$ cat src/rtl/dmem_pkg.sv
// Shared constants for the data-memory arbiter: RV32 funct3 codes, memory-port
// write sizes and the arbiter state encoding.
package dmem_pkg;

   localparam logic [2:0] F3_B  = 3'd0;
   localparam logic [2:0] F3_H  = 3'd1;
   localparam logic [2:0] F3_W  = 3'd2;
   localparam logic [2:0] F3_BU = 3'd4;
   localparam logic [2:0] F3_HU = 3'd5;

   localparam logic [1:0] MEM_SB = 2'd0;
   localparam logic [1:0] MEM_SW = 2'd2;

   typedef enum logic [2:0] {
      StIdle  = 3'd0,
      StOwn0  = 3'd1,
      StOwn1  = 3'd2,
      StSh2P0 = 3'd3,
      StSh2P1 = 3'd4
   } state_e;

endpackage

$ cat src/rtl/dmem_load_ext.sv
// RV32 load extension of a big-endian memory word; the addressed byte/half sits in the
// top bits.
module dmem_load_ext
   import dmem_pkg::*;
(
   input  logic [2:0]  funct3,
   input  logic [31:0] rdata,
   output logic [31:0] data
);

   always_comb begin
      data = '0;
      case (funct3)
         F3_B:    data = {{24{rdata[31]}}, rdata[31:24]};
         F3_BU:   data = {24'h0, rdata[31:24]};
         F3_H:    data = {{16{rdata[31]}}, rdata[31:16]};
         F3_HU:   data = {16'h0, rdata[31:16]};
         F3_W:    data = rdata;
         default: data = '0;
      endcase
   end

endmodule

$ cat src/rtl/dmem_arbiter.sv
// Two-port data-memory arbiter: round-robin with bounded hold, sh split into two sb beats,
// RV32 load extension. Define DMEM_MISALIGN_CHECK_EN for alignment checks and ERR0/ERR1.
module dmem_arbiter
   import dmem_pkg::*;
#(
   parameter int unsigned MAX_HOLD = 4,
   parameter int unsigned ADDR_W   = 32
) (
   input  logic              CLK,
   input  logic              RST,
   input  logic              REQ0,
   input  logic              REQ1,
   input  logic              WE0,
   input  logic              WE1,
   input  logic [2:0]        FUNCT3_0,
   input  logic [2:0]        FUNCT3_1,
   input  logic [ADDR_W-1:0] ADDR0,
   input  logic [ADDR_W-1:0] ADDR1,
   input  logic [31:0]       WDATA0,
   input  logic [31:0]       WDATA1,
   output logic              GNT0,
   output logic              GNT1,
   output logic              RVALID0,
   output logic              RVALID1,
   output logic [31:0]       RDATA0,
   output logic [31:0]       RDATA1,
`ifdef DMEM_MISALIGN_CHECK_EN
   output logic              ERR0,
   output logic              ERR1,
`endif
   output logic              MEM_WE,
   output logic [1:0]        MEM_FUNCT3,
   output logic [ADDR_W-1:0] MEM_ADDR,
   output logic [31:0]       MEM_WDATA,
   input  logic [31:0]       MEM_RDATA
);

   localparam int unsigned       HOLD_W     = $clog2(MAX_HOLD + 1);
   localparam logic [HOLD_W-1:0] HOLD_LIMIT = HOLD_W'(MAX_HOLD);

   state_e              state_q, state_d;
   logic                last_grant_q, last_grant_d;
   logic [HOLD_W-1:0]   hold_cnt_q, hold_cnt_d;
   logic                rvalid0_q, rvalid1_q;
   logic [31:0]         rdata0_q, rdata1_q;
   logic [ADDR_W-1:0]   sh_addr_q;
   logic [7:0]          sh_byte_q;

   logic                in_sh2, owner_valid, owner, sel, active;
   logic                cur_we;
   logic [2:0]          cur_f3;
   logic [ADDR_W-1:0]   cur_addr;
   logic [31:0]         cur_wdata;
   logic                misalign, gnt, load_fire, sh_start;
   logic [31:0]         ext_data, load_data;

   assign in_sh2      = (state_q == StSh2P0) || (state_q == StSh2P1);
   assign owner_valid = (state_q == StOwn0) || (state_q == StOwn1);
   assign owner       = (state_q == StOwn1) || (state_q == StSh2P1);
   assign active      = ~RST & (in_sh2 | REQ0 | REQ1);

   // The running owner keeps the port under contention until it has used its hold budget.
   always_comb begin
      if (in_sh2) begin
         sel = owner;
      end else if (REQ0 && REQ1) begin
         sel = (owner_valid && (hold_cnt_q < HOLD_LIMIT)) ? owner : ~last_grant_q;
      end else begin
         sel = REQ1;
      end
   end

   assign cur_we    = sel ? WE1 : WE0;
   assign cur_f3    = sel ? FUNCT3_1 : FUNCT3_0;
   assign cur_addr  = sel ? ADDR1 : ADDR0;
   assign cur_wdata = sel ? WDATA1 : WDATA0;

`ifdef DMEM_MISALIGN_CHECK_EN
   always_comb begin
      misalign = 1'b0;
      case (cur_f3)
         F3_H:    misalign = cur_addr[0];
         F3_HU:   misalign = ~cur_we & cur_addr[0];
         F3_W:    misalign = |cur_addr[1:0];
         default: misalign = 1'b0;
      endcase
   end
`else
   assign misalign = 1'b0;
`endif

   always_comb begin
      state_d      = state_q;
      last_grant_d = last_grant_q;
      hold_cnt_d   = hold_cnt_q;
      gnt          = 1'b0;
      sh_start     = 1'b0;
      MEM_WE       = 1'b0;
      MEM_FUNCT3   = MEM_SW;
      MEM_ADDR     = '0;
      MEM_WDATA    = '0;
      if (!active) begin
         state_d    = StIdle;
         hold_cnt_d = '0;
      end else if (in_sh2) begin
         // Second beat uses values latched at beat 1, so a dropped REQ still commits.
         MEM_WE     = 1'b1;
         MEM_FUNCT3 = MEM_SB;
         MEM_ADDR   = sh_addr_q;
         MEM_WDATA  = {24'h0, sh_byte_q};
         gnt        = 1'b1;
         state_d    = owner ? StOwn1 : StOwn0;
      end else begin
         MEM_ADDR     = cur_addr;
         last_grant_d = sel;
         state_d      = sel ? StOwn1 : StOwn0;
         gnt          = 1'b1;
         if (owner_valid && (owner == sel)) begin
            hold_cnt_d = (hold_cnt_q < HOLD_LIMIT) ? hold_cnt_q + 1'b1 : hold_cnt_q;
         end else begin
            hold_cnt_d = HOLD_W'(1);
         end
         if (cur_we && !misalign) begin
            case (cur_f3)
               F3_B: begin
                  MEM_WE     = 1'b1;
                  MEM_FUNCT3 = MEM_SB;
                  MEM_WDATA  = {24'h0, cur_wdata[7:0]};
               end
               F3_H: begin
                  MEM_WE     = 1'b1;
                  MEM_FUNCT3 = MEM_SB;
                  MEM_WDATA  = {24'h0, cur_wdata[15:8]};
                  gnt        = 1'b0;
                  sh_start   = 1'b1;
                  state_d    = sel ? StSh2P1 : StSh2P0;
               end
               F3_W: begin
                  MEM_WE     = 1'b1;
                  MEM_FUNCT3 = MEM_SW;
                  MEM_WDATA  = cur_wdata;
               end
               default: ;
            endcase
         end
      end
   end

   dmem_load_ext u_load_ext (
      .funct3 (cur_f3),
      .rdata  (MEM_RDATA),
      .data   (ext_data)
   );

   assign load_fire = gnt & ~in_sh2 & ~cur_we;
   assign load_data = misalign ? 32'h0 : ext_data;

   always_ff @(posedge CLK) begin
      if (RST) begin
         state_q      <= StIdle;
         last_grant_q <= 1'b1;
         hold_cnt_q   <= '0;
         rvalid0_q    <= 1'b0;
         rvalid1_q    <= 1'b0;
         rdata0_q     <= '0;
         rdata1_q     <= '0;
         sh_addr_q    <= '0;
         sh_byte_q    <= '0;
      end else begin
         state_q      <= state_d;
         last_grant_q <= last_grant_d;
         hold_cnt_q   <= hold_cnt_d;
         rvalid0_q    <= load_fire & ~sel;
         rvalid1_q    <= load_fire & sel;
         if (load_fire && !sel) rdata0_q <= load_data;
         if (load_fire && sel)  rdata1_q <= load_data;
         if (sh_start) begin
            sh_addr_q <= cur_addr + ADDR_W'(1);
            sh_byte_q <= cur_wdata[7:0];
         end
      end
   end

   assign GNT0    = gnt & ~sel;
   assign GNT1    = gnt & sel;
   assign RVALID0 = rvalid0_q;
   assign RVALID1 = rvalid1_q;
   assign RDATA0  = rdata0_q;
   assign RDATA1  = rdata1_q;

`ifdef DMEM_MISALIGN_CHECK_EN
   assign ERR0 = gnt & ~in_sh2 & misalign & ~sel;
   assign ERR1 = gnt & ~in_sh2 & misalign & sel;
`endif

endmodule

$ cat config.mk
export PLATFORM = ihp-sg13g2
export DESIGN_NAME = dmem_arbiter
export DESIGN_NICKNAME = d
export VERILOG_FILES = /design/src/rtl/dmem_pkg.sv /design/src/rtl/dmem_load_ext.sv /design/src/rtl/dmem_arbiter.sv
export SDC_FILE = /design/constraint.sdc
export NUM_CORES = 1
export LEC_CHECK = 0
export BUFFER_PORTS_ARGS = -buffer_cell sg13g2_buf_2
export CAP_MARGIN = 25
export CORE_MARGIN = 20
export CORE_UTILIZATION = 45
export DETAILED_ROUTE_END_ITERATION = 10
export PLACE_DENSITY = 0.78
export SYNTH_ARGS = -nofsm -noshare
export SYNTH_HDL_FRONTEND = slang
export SYNTH_SLANG_ARGS = --single-unit
$ cat constraint.sdc
create_clock -name CLK -period 2.1 [get_ports CLK]
set_clock_uncertainty 0.1 [all_clocks]
set_input_delay 0.105 -clock CLK [delete_from_list [all_inputs] [get_ports CLK]]
set_output_delay 0.105 -clock CLK [all_outputs]
set_load 0.02 [all_outputs]
==> results of run 1 <==
power groups by stage:
stage | clock, µW | sequential [µW] | combinational [µW]
after global placement | 0 | 3140 | 1290
after CTS | 3230 | 3120 | 1490
after global routing | 3370 | 3130 | 1870
final | 3230 | 3130 | 1750
after detailed placement | 0 | 3140 | 1310
after floorplan | 0 | 3180 | 806
flip-flops by register name, indices dropped and copies added (netlist names):
register,count
RDATA0,32
RDATA1,32
sh_addr_q,32
sh_byte_q,8
hold_cnt_q,3
state_q,3
RVALID0,1
RVALID1,1
last_grant_q,1
area by class of cell:
class / instances / area, µm²
clock buffers: 49 / 1504
clock inverters: 15 / 81.65
fillers: 1403 / 8647
inverters: 17 / 101.6
multi-input cells: 783 / 8154
flip-flops and latches: 113 / 5543
tie cells: 114 / 827.4
repair buffers: 566 / 6022
timing repair:
item / CTS / global route
pin swaps: 9 / 41
endpoints found under the setup margin: 66 / 128
setup buffers: 23 / 49
resized for setup: 65 / 122
hold endpoints to repair: 75 / 0
hold buffers: 67 / 0
per-stage QoR:
stage,hold slack (ns),setup TNS [ns],cell area (µm²),total power [µW],setup WS (ns)
2_1_floorplan,0.1654,0,15090,3984,0.4328
3_3_place_gp,0.1785,0,18010,4434,0.1116
3_5_place_dp,0.1809,0,18010,4455,0.08918
4_1_cts,0.0003572,-0.09202,21170,7849,-0.01627
5_1_grt,0.01755,-9.265,22230,8372,-0.2142
6_report,0.004829,-2.533,22230,8107,-0.09450
cells in the final DEF, fill, tap and decap left out, types with 3 or more instances in the layout:
cell type        n
nor3_1          59
or4_1            4
a21oi_2         16
a21oi_1         35
dfrbpq_1       109
nor2b_1         25
xor2_1          15
and4_1           5
or2_1            4
mux2_2          13
tiehi          113
nor2_1         143
a221oi_1        14
nor3_2          26
nor2b_2          4
and3_1           4
dfrbpq_2         4
nand4_1         13
buf_2          335
buf_8           64
nor4_2           3
or3_1            3
nand3_1         55
buf_4            7
dlygate4sd3_1   65
nand2_2         21
o21ai_1         75
buf_16          20
nor2_2          24
mux2_1          43
a22oi_1         18
nand2_1         81
buf_1          123
nand2b_1         7
inv_1           29
xnor2_1         21
and2_1          22
a21o_1          22
tightest hold or removal path: cells and delay by family:
kind / cells / cell delay [ns]
AO/OA/AOI/OAI: 2 / 0.18
buffers and inverters: 1 / 0.07
XOR/XNOR: 1 / 0.07
cell families after synthesis:
group / Yosys count
AND/OR/NAND/NOR: 509
AO/OA/AOI/OAI: 182
flip-flops: 113
buffers and inverters: 100
multiplexers: 56
XOR/XNOR: 36
other: 2
how the worst min path moves through the flow:
stage | to | cells after the start | startpoint
global placement | sh_addr_q[17] | 2 | sh_addr_q[17]
detailed placement | sh_addr_q[17] | 2 | sh_addr_q[17]
floorplan | sh_addr_q[5] | 2 | sh_addr_q[5]
CTS | sh_addr_q[1] | 6 | ADDR0[1]
global route | sh_addr_q[9] | 4 | ADDR0[9]
finish | sh_addr_q[25] | 4 | ADDR0[25]
metal layers:
layer / share of wire (%) / wire length [µm] / global-route usage [%] / up-vias
Metal5: 0.12 / 62 / 0 / -
Metal3: 38 / 19150 / 18.08 / 657
Metal2: 51 / 25750 / 34.31 / 4721
Metal1: - / - / - / 4713
Metal4: 10 / 5106 / 1.689 / 8
==> results_dict.tcl, run 1 <==
set metrics [dict create \
    status "complete, but fails checks" \
    violations "max-fanout violations, negative setup slack" \
    clkSinkCount 113 \
    worst-setup-path-type "flop to output pin" \
    via_per_inst 6.095 \
    yosys.area_share.simple_pct 29.98 \
    cp-end-kind "output pin" \
    max_freq_ghz 0.4557 \
    setup_ws_ns -0.09450 \
    grt_max_degree 17 \
    drtPass1Iterations 5 \
    worst-path-stages 12 \
    start_util_pct 46.23 \
    stdcell_count 1657 \
    p_sw_share_pct 23.57 \
    die_y_um 218.1 \
    slew_headroom_pct 80.94 \
    cpMaxStageDelayCell "dfrbpq_2" \
    hpwlAfterDp_mm 35.89 \
    taps 0 \
    required_ns 1.89 \
    path_max_fanout 6 \
    wire_per_inst_um 30.22 \
    synth-xor-area-share_pct 3.661 \
    clock_latency_ns 0.37 \
    ant_nets 0 \
    place_inst 1456 \
    p_per_area_mw_per_mm2 364.6 \
    synth_top_area_share_pct 38.78 \
    die_w_um 218.1 \
    synth_compound_area_share_pct 13.39 \
    pwr-share-comb_pct 21.6 \
    synth_comb_area_leader "simple AND/OR/NAND/NOR gates" \
    syn2layout_area_growth_pct 55.75 \
    hold_path_class "input pin to flop" \
    grt_overflow 0 \
    cts_tree "built" \
    initialDrtViolationCount 909 \
    cts_buffers 49 \
    die_area_mm2 0.04757 \
    worst-path-buf-inv 5 \
    drv_cap 0 \
    utilization_pct 72.00 \
    cts_max_path_buffers 3 \
    route.detailed.drc 0 \
    cts_root_buf "buf_8" \
    port_buffers 305 \
    crit_family "simple AND/OR/NAND/NOR gates" \
    core_mm2 0.03088 \
    postRouteWirelength_mm 50.07 \
    seq_area_frac_synth_pct 38.78 \
    fin_nets 1816 \
    avgSynthCellArea_um2 14.30 \
    crit_start "state_q[2]" \
    tightest_slew_ns 0.4779 \
    rows 46 \
    track_usage_pct 13.01 \
    finalHoldViolCount 0 \
    switchingPower_uw 1911 \
    synth.most_common_cell "nor2_1" \
    netlist_area_mm2 0.01428 \
    drv_fanout 1 \
    power_frac_clock_pct 39.8 \
    rsz0062_at_grt "yes" \
    r2r_cells 13 \
    synth_area_leader_cell "dfrbpq_1" \
    grt_pass1_wl_mm 70.48 \
    io_pins 307 \
    synth.area.mux_share_pct 7.118 \
    netlist_top_cells_count "166 x nor2_1, 113 x dfrbpq_1, 99 x nand2_1" \
    h-tree-depth 5 \
    drive_above_1_share_pct 32.89 \
    r2r_end "sh_byte_q[0]" \
    ir_drop_mv 9.776 \
    power.internal_uw 6195 \
    yosysUniqueCellTypes 40 \
    synth-seq-cells 113 \
    syn_inst 998 \
    critPathLaunchType "flop" \
    setup_viol 53 \
    max_stage_delay_ns 0.21 \
    crit_arrival_ns 1.99 \
    crit_chain "nor2b_2, o21ai_1, and2_2, buf_2, a221oi_1, buf_1, nor4_2, buf_4, buf_8, nand2_2, nand2_2, buf_8" \
    gp_congestion 0.5841 \
    clk_pin_slew_worst_paths_ns 0.03 \
    antenna_found_initial 0 \
    fin_crit_sh_pct 104.5 \
    vias 10099 \
    ys.flop_type "dfrbpq_1" \
    leakagePower_uw 0.7378 \
    crit_path_end "MEM_WDATA[2]" \
    grt_pass1_vias 9474 \
    r2r_slack_ns 0 \
    synth-warning-count 1 \
    seq_power_share_pct 38.6 \
    synth.top_cells.by_area "dfrbpq_1 39%, nor2_1 8.4%, mux2_1 7.1%" \
    layout_min_cycle_time_ns 2.195 \
    rr_startpoint "state_q[2]" \
    diodes 0 \
    drv_slew 0 \
]
No activity file was read; power rests on OpenSTA's default activity.
==> inputs of run 2 (changes only) <==
==> constraint.sdc (replaced) <==
create_clock -name CLK -period 2.1 [get_ports CLK]
set_clock_uncertainty 0.1 [all_clocks]
set_input_delay 0.42 -clock CLK [delete_from_list [all_inputs] [get_ports CLK]]
set_output_delay 0.42 -clock CLK [all_outputs]
set_load 0.02 [all_outputs]
==> results_dict.tcl, run 2 (same netlist as run 1, synthesis figures left out) <==
set metrics [dict create \
    track_usage_pct 12.53 \
    drtPass1Iterations 4 \
    dpl_cell_area_mm2 0.01883 \
    metal2Wirelength_mm 25.60 \
    crit_family "buffers and inverters" \
    grt_overflow 0 \
    rsz0062_at_grt "yes" \
    wl_metal3_mm 18.98 \
    place_inst 1526 \
    cts_max_path_buffers 3 \
    utilization_pct 71.64 \
    critPathLaunchType "flop" \
    tightest_slew_ns 0.2664 \
    via_per_inst 5.871 \
    worst_hold_path.endpoint "sh_addr_q[5]" \
    path_max_fanout 8 \
    violations "max-fanout violations, negative setup slack" \
    crit_arrival_ns 1.92 \
    stdcell_count 1655 \
    postRouteWirelength_mm 48.09 \
    finalInstanceArea_mm2 0.02212 \
    cpMaxStageDelayCell "dfrbpq_2" \
    h-tree-depth 5 \
    worst-setup-path-type "flop to output pin" \
    setup_ws_ns -0.3449 \
    drive_above_1_share_pct 34.68 \
    critPathMostFrequentCell "buf_8" \
    antenna_found_initial 0 \
    drv_slew 0 \
    worst-path-buf-inv 6 \
    diodes 0 \
    r2r_cells 23 \
    wire_per_inst_um 29.06 \
    io_pins 307 \
    die_area_mm2 0.04757 \
    port_buffers 305 \
    fin_nets 1814 \
    gp_congestion 0.5901 \
    max_stage_delay_ns 0.20 \
    drv_cap 0 \
    die_w_um 218.1 \
    core_mm2 0.03088 \
    cts_root_buf "buf_8" \
    min_from "sh_addr_q[5]" \
    leakagePower_uw 0.7342 \
    max_freq_ghz 0.4090 \
    holdPathStages 2 \
    r2r_end "sh_addr_q[13]" \
    final_common_cell "buf_2" \
    rr_startpoint "state_q[1]" \
    hold_slack_ns 0.1905 \
    grt_pass1_vias 9462 \
    clk_pin_slew_worst_paths_ns 0.03 \
    grt_pass1_wl_mm 67.94 \
    clkSinkCount 113 \
    syn2layout_area_growth_pct 54.97 \
    vias 9716 \
    drv_fanout 1 \
    p_per_area_mw_per_mm2 365.6 \
    required_ns 1.58 \
    cp-end-kind "output pin" \
    die_y_um 218.1 \
    mostFrequentLayoutCells "344 x buf_2, 152 x buf_1, 143 x nor2_1, 113 x tiehi, 109 x dfrbpq_1" \
    grt_max_degree 17 \
    crit_chain "buf_8, nor2b_2, o21ai_1, and2_2, nand2_2, buf_8, buf_1, mux2_1, nand2_2, buf_8, buf_16, nor2b_1, buf_2" \
    n_fill_cell 1446 \
    ir_drop_mv 4.706 \
    cts_buffers 49 \
    route.detailed.drc 0 \
    start_util_pct 46.23 \
    cts_tree "built" \
    taps 0 \
    r2r_slack_ns -0.13 \
    status "complete, but fails checks" \
    layout_min_cycle_time_ns 2.445 \
    finalHoldViolCount 0 \
    fin_crit_sh_pct 116.4 \
    clock_latency_ns 0.36 \
    setup_viol 73 \
    ant_nets 0 \
    rows 46 \
    slew_headroom_pct 89.38 \
    place_ws_ns -0.1228 \
    dr_wl_metal4_mm 3.516 \
    hold_path_class "flop to flop" \
    hpwlAfterDp_mm 36.20 \
    initialDrtViolationCount 726 \
]
-- run 2: cell count changes in the layout (fill, tap and decap cells not counted), moves of 7 or more --
cell | previous run | this run
buf_8 | 64 | 81
mux2_2 | 13 | 1
a21oi_1 | 35 | 28
a21oi_2 | 16 | 23
dlygate4sd3_1 | 65 | 0
buf_2 | 335 | 344
buf_1 | 123 | 152
mux2_1 | 43 | 55
-- run 2: what timing repair did --
action,in CTS,in global routing
hold buffers,0,0
pin swaps,33,40
resized for setup,123,81
setup buffers,48,28
endpoints found under the setup margin,72,94
-- run 2: routing by layer --
metal | vias to the layer above | GRT usage [%] | share of wire, %
Metal5 | - | 0 | 0
Metal4 | 0 | 0.7105 | 7.3
Metal3 | 483 | 18.11 | 39
Metal2 | 4514 | 33.08 | 53
Metal1 | 4719 | - | -
-- run 2: cell type report --
class / count / area [µm²] / area share [%]
clock inverter: 15 / 81.65 / 0.3691
clock buffer: 49 / 1504 / 6.799
sequential: 113 / 5543 / 25.06
inverter: 17 / 107.1 / 0.4839
tie: 114 / 827.4 / 3.740
timing repair buffer: 564 / 5893 / 26.64
multi-input combinational: 783 / 8167 / 36.91
-- run 2: metrics by stage --
stage	setup TNS (ns)	power, µW
after floorplan	0	3989
after global placement	-1.012	4527
after detailed placement	-3.966	4556
after CTS	-9.885	7937
after global routing	-22.96	8356
final	-15.16	8088
-- run 2: worst max path at each step --
stage	startpoint	endpoint	depth (start not counted)
6_report	state_q[1]	MEM_WDATA[14]	13
5_1_grt	state_q[1]	MEM_WDATA[14]	12
4_1_cts	state_q[1]	MEM_WDATA[18]	12
3_5_place_dp	REQ1	MEM_WDATA[3]	11
3_3_place_gp	REQ1	MEM_WDATA[0]	11
2_1_floorplan	REQ1	MEM_WDATA[29]	10
-- run 2: worst min-delay path, stage by stage, from the launching register on --
cell	delay, ns
dfrbpq_1	0.18
nand3_1	0.04
nand2_1	0.04
-- run 2: report_power, final --
| part | internal (µW) | switching, µW |
|---|---|---|
| registers | 3080 | 45.1 |
| clock network | 2270 | 924 |
| logic | 852 | 913 |
| total | 6210 | 1880 |
==> inputs of run 3 (changes only) <==
--- a/config.mk
+++ b/config.mk
@@ -11,6 +11,7 @@
 export CORE_UTILIZATION = 45
 export DETAILED_ROUTE_END_ITERATION = 10
 export PLACE_DENSITY = 0.78
+export SETUP_SLACK_MARGIN = 0.1
 export SYNTH_ARGS = -nofsm -noshare
 export SYNTH_HDL_FRONTEND = slang
 export SYNTH_SLANG_ARGS = --single-unit
==> results_dict.tcl, run 3 (same netlist as run 1, synthesis figures left out) <==
set metrics [dict create \
    setup_ws_ns -0.3943 \
    crit_start "state_q[1]" \
    p_per_area_mw_per_mm2 355.3 \
    drv_fanout 1 \
    cts_max_path_buffers 3 \
    rsz0062_at_grt "yes" \
    worst-setup-path-type "flop to output pin" \
    use_metal4_pct 0.5075 \
    max_freq_ghz 0.4009 \
    violations "max-fanout violations, negative setup slack" \
    antenna_found_initial 0 \
    r2r_end "RDATA1[15]" \
    start_util_pct 46.23 \
    clock_latency_ns 0.37 \
    stdcell_count 1652 \
    fin_nets 1811 \
    diodes 0 \
    vias 9597 \
    layout_min_cycle_time_ns 2.494 \
    rr_startpoint "state_q[1]" \
    syn2layout_area_growth_pct 60.28 \
    place_inst 1521 \
    slew_headroom_pct 88.34 \
    cts_buffers 49 \
    crit_chain "nand2b_2, a221oi_1, nand2_1, nand2_2, mux2_1, nor4_2, buf_8, buf_1, nand2_2, nand2_2, buf_8" \
    cts_tree "built" \
    initialDrtViolationCount 603 \
    cpMaxStageDelayCell "a221oi_1" \
    cts_root_buf "buf_8" \
    max_stage_delay_ns 0.21 \
    cp-end-kind "output pin" \
    core_mm2 0.03088 \
    drv_slew 0 \
    track_usage_pct 12.49 \
    die_area_mm2 0.04757 \
    grt_max_degree 17 \
    final_common_cell "buf_2" \
    mostFrequentLayoutCells "324 x buf_2, 158 x buf_1, 119 x nor2_1, 113 x tiehi, 109 x dfrbpq_1" \
    place_ws_ns -0.1241 \
    hold_slack_ns 0.1906 \
    grt_util_metal2_pct 32.46 \
    path_max_fanout 6 \
    clkSinkCount 113 \
    hpwlAfterDp_mm 35.87 \
    fin_crit_sh_pct 118.8 \
    finalInstanceArea_mm2 0.02288 \
    dpl_cell_area_mm2 0.01901 \
    die_w_um 218.1 \
    setup_viol 75 \
    ant_nets 0 \
    drtPass1Iterations 5 \
    drv_cap 0 \
    port_buffers 305 \
    io_pins 307 \
    taps 0 \
    crit_arrival_ns 1.97 \
    via_per_inst 5.809 \
    route.detailed.drc 0 \
    drive_above_1_share_pct 39.95 \
    status "complete, but fails checks" \
    tightest_slew_ns 0.2924 \
    grt_overflow 0 \
    hold_buffers 0 \
    critPathMostFrequentCell "nand2_2" \
    grt_pass1_vias 9445 \
    holdPathStages 2 \
    worst_hold_path.endpoint "sh_addr_q[30]" \
    required_ns 1.58 \
    grtUsagemetal3_pct 18.59 \
    gp_congestion 0.6428 \
    min_from "sh_addr_q[30]" \
    hold_path_class "flop to flop" \
    die_y_um 218.1 \
    top_usage_layer "Metal2" \
    r2r_slack_ns -0.36 \
    critPathLaunchType "flop" \
    rows 46 \
    postRouteWirelength_mm 47.58 \
    grt_pass1_wl_mm 68.21 \
    finalHoldViolCount 0 \
    ir_drop_mv 7.525 \
    r2r_cells 22 \
    leakagePower_uw 0.7055 \
    n_fill_cell 1389 \
    h-tree-depth 5 \
    clk_pin_slew_worst_paths_ns 0.02 \
    wire_per_inst_um 28.80 \
]
run 3: layout make-up:
type	count	area [µm²]	share of cell area, %
multi-input cells	783	8638	37.75
repair buffers	561	6185	27.03
flip-flops and latches	113	5543	24.22
clock buffers	49	1504	6.574
tie cells	114	827.4	3.616
inverters	17	101.6	0.4441
clock inverters	15	81.65	0.3568
run 3: worst max-delay path by stage:
| stage | endpoint | slack [ns] | depth (start not counted) |
|---|---|---|---|
| 2_1_floorplan | MEM_WDATA[29] | 0.03 | 10 |
| 3_3_place_gp | MEM_WDATA[2] | -0.07 | 12 |
| 3_5_place_dp | MEM_WDATA[2] | -0.12 | 12 |
| 4_1_cts | MEM_WDATA[2] | -0.27 | 13 |
| 5_1_grt | MEM_WDATA[1] | -0.53 | 11 |
| 6_report | MEM_WDATA[3] | -0.39 | 11 |
run 3: critical path, delay by kind of cell (launching register included):
family          cells  cell delay (ns)
compound gates      1             0.21
buf+inv             3             0.32
flops               1             0.19
mux                 1             0.20
simple gates        6             0.68
run 3: power by group:
| group | switching [µW] | internal, µW | total (µW) |
|---|---|---|---|
| clock | 924 | 2280 | 3200 |
| combinational | 934 | 872 | 1810 |
| sequential | 44.9 | 3080 | 3120 |
run 3: per-stage QoR:
step | total power [µW] | util [%] | TNS [ns]
after global routing | 8402 | 74.10 | -28.89
after floorplan | 4029 | - | 0
final | 8129 | 74.10 | -19.13
after CTS | 7951 | 70.08 | -13.87
after global placement | 4555 | 61.55 | -1.956
after detailed placement | 4585 | 61.55 | -5.081
run 3: timing repair:
| item | CTS | global route |
|---|---|---|
| pin swaps | 30 | 55 |
| setup buffers | 40 | 27 |
| gates cloned | 0 | 0 |
| resized for setup | 93 | 172 |
| endpoints found under the setup margin | 94 | 164 |
run 3: per-layer routing:
metal	vias up	wire length, µm
Metal5	-	6
Metal4	4	2816
Metal3	433	19480
Metal2	4452	25270
Metal1	4708	-
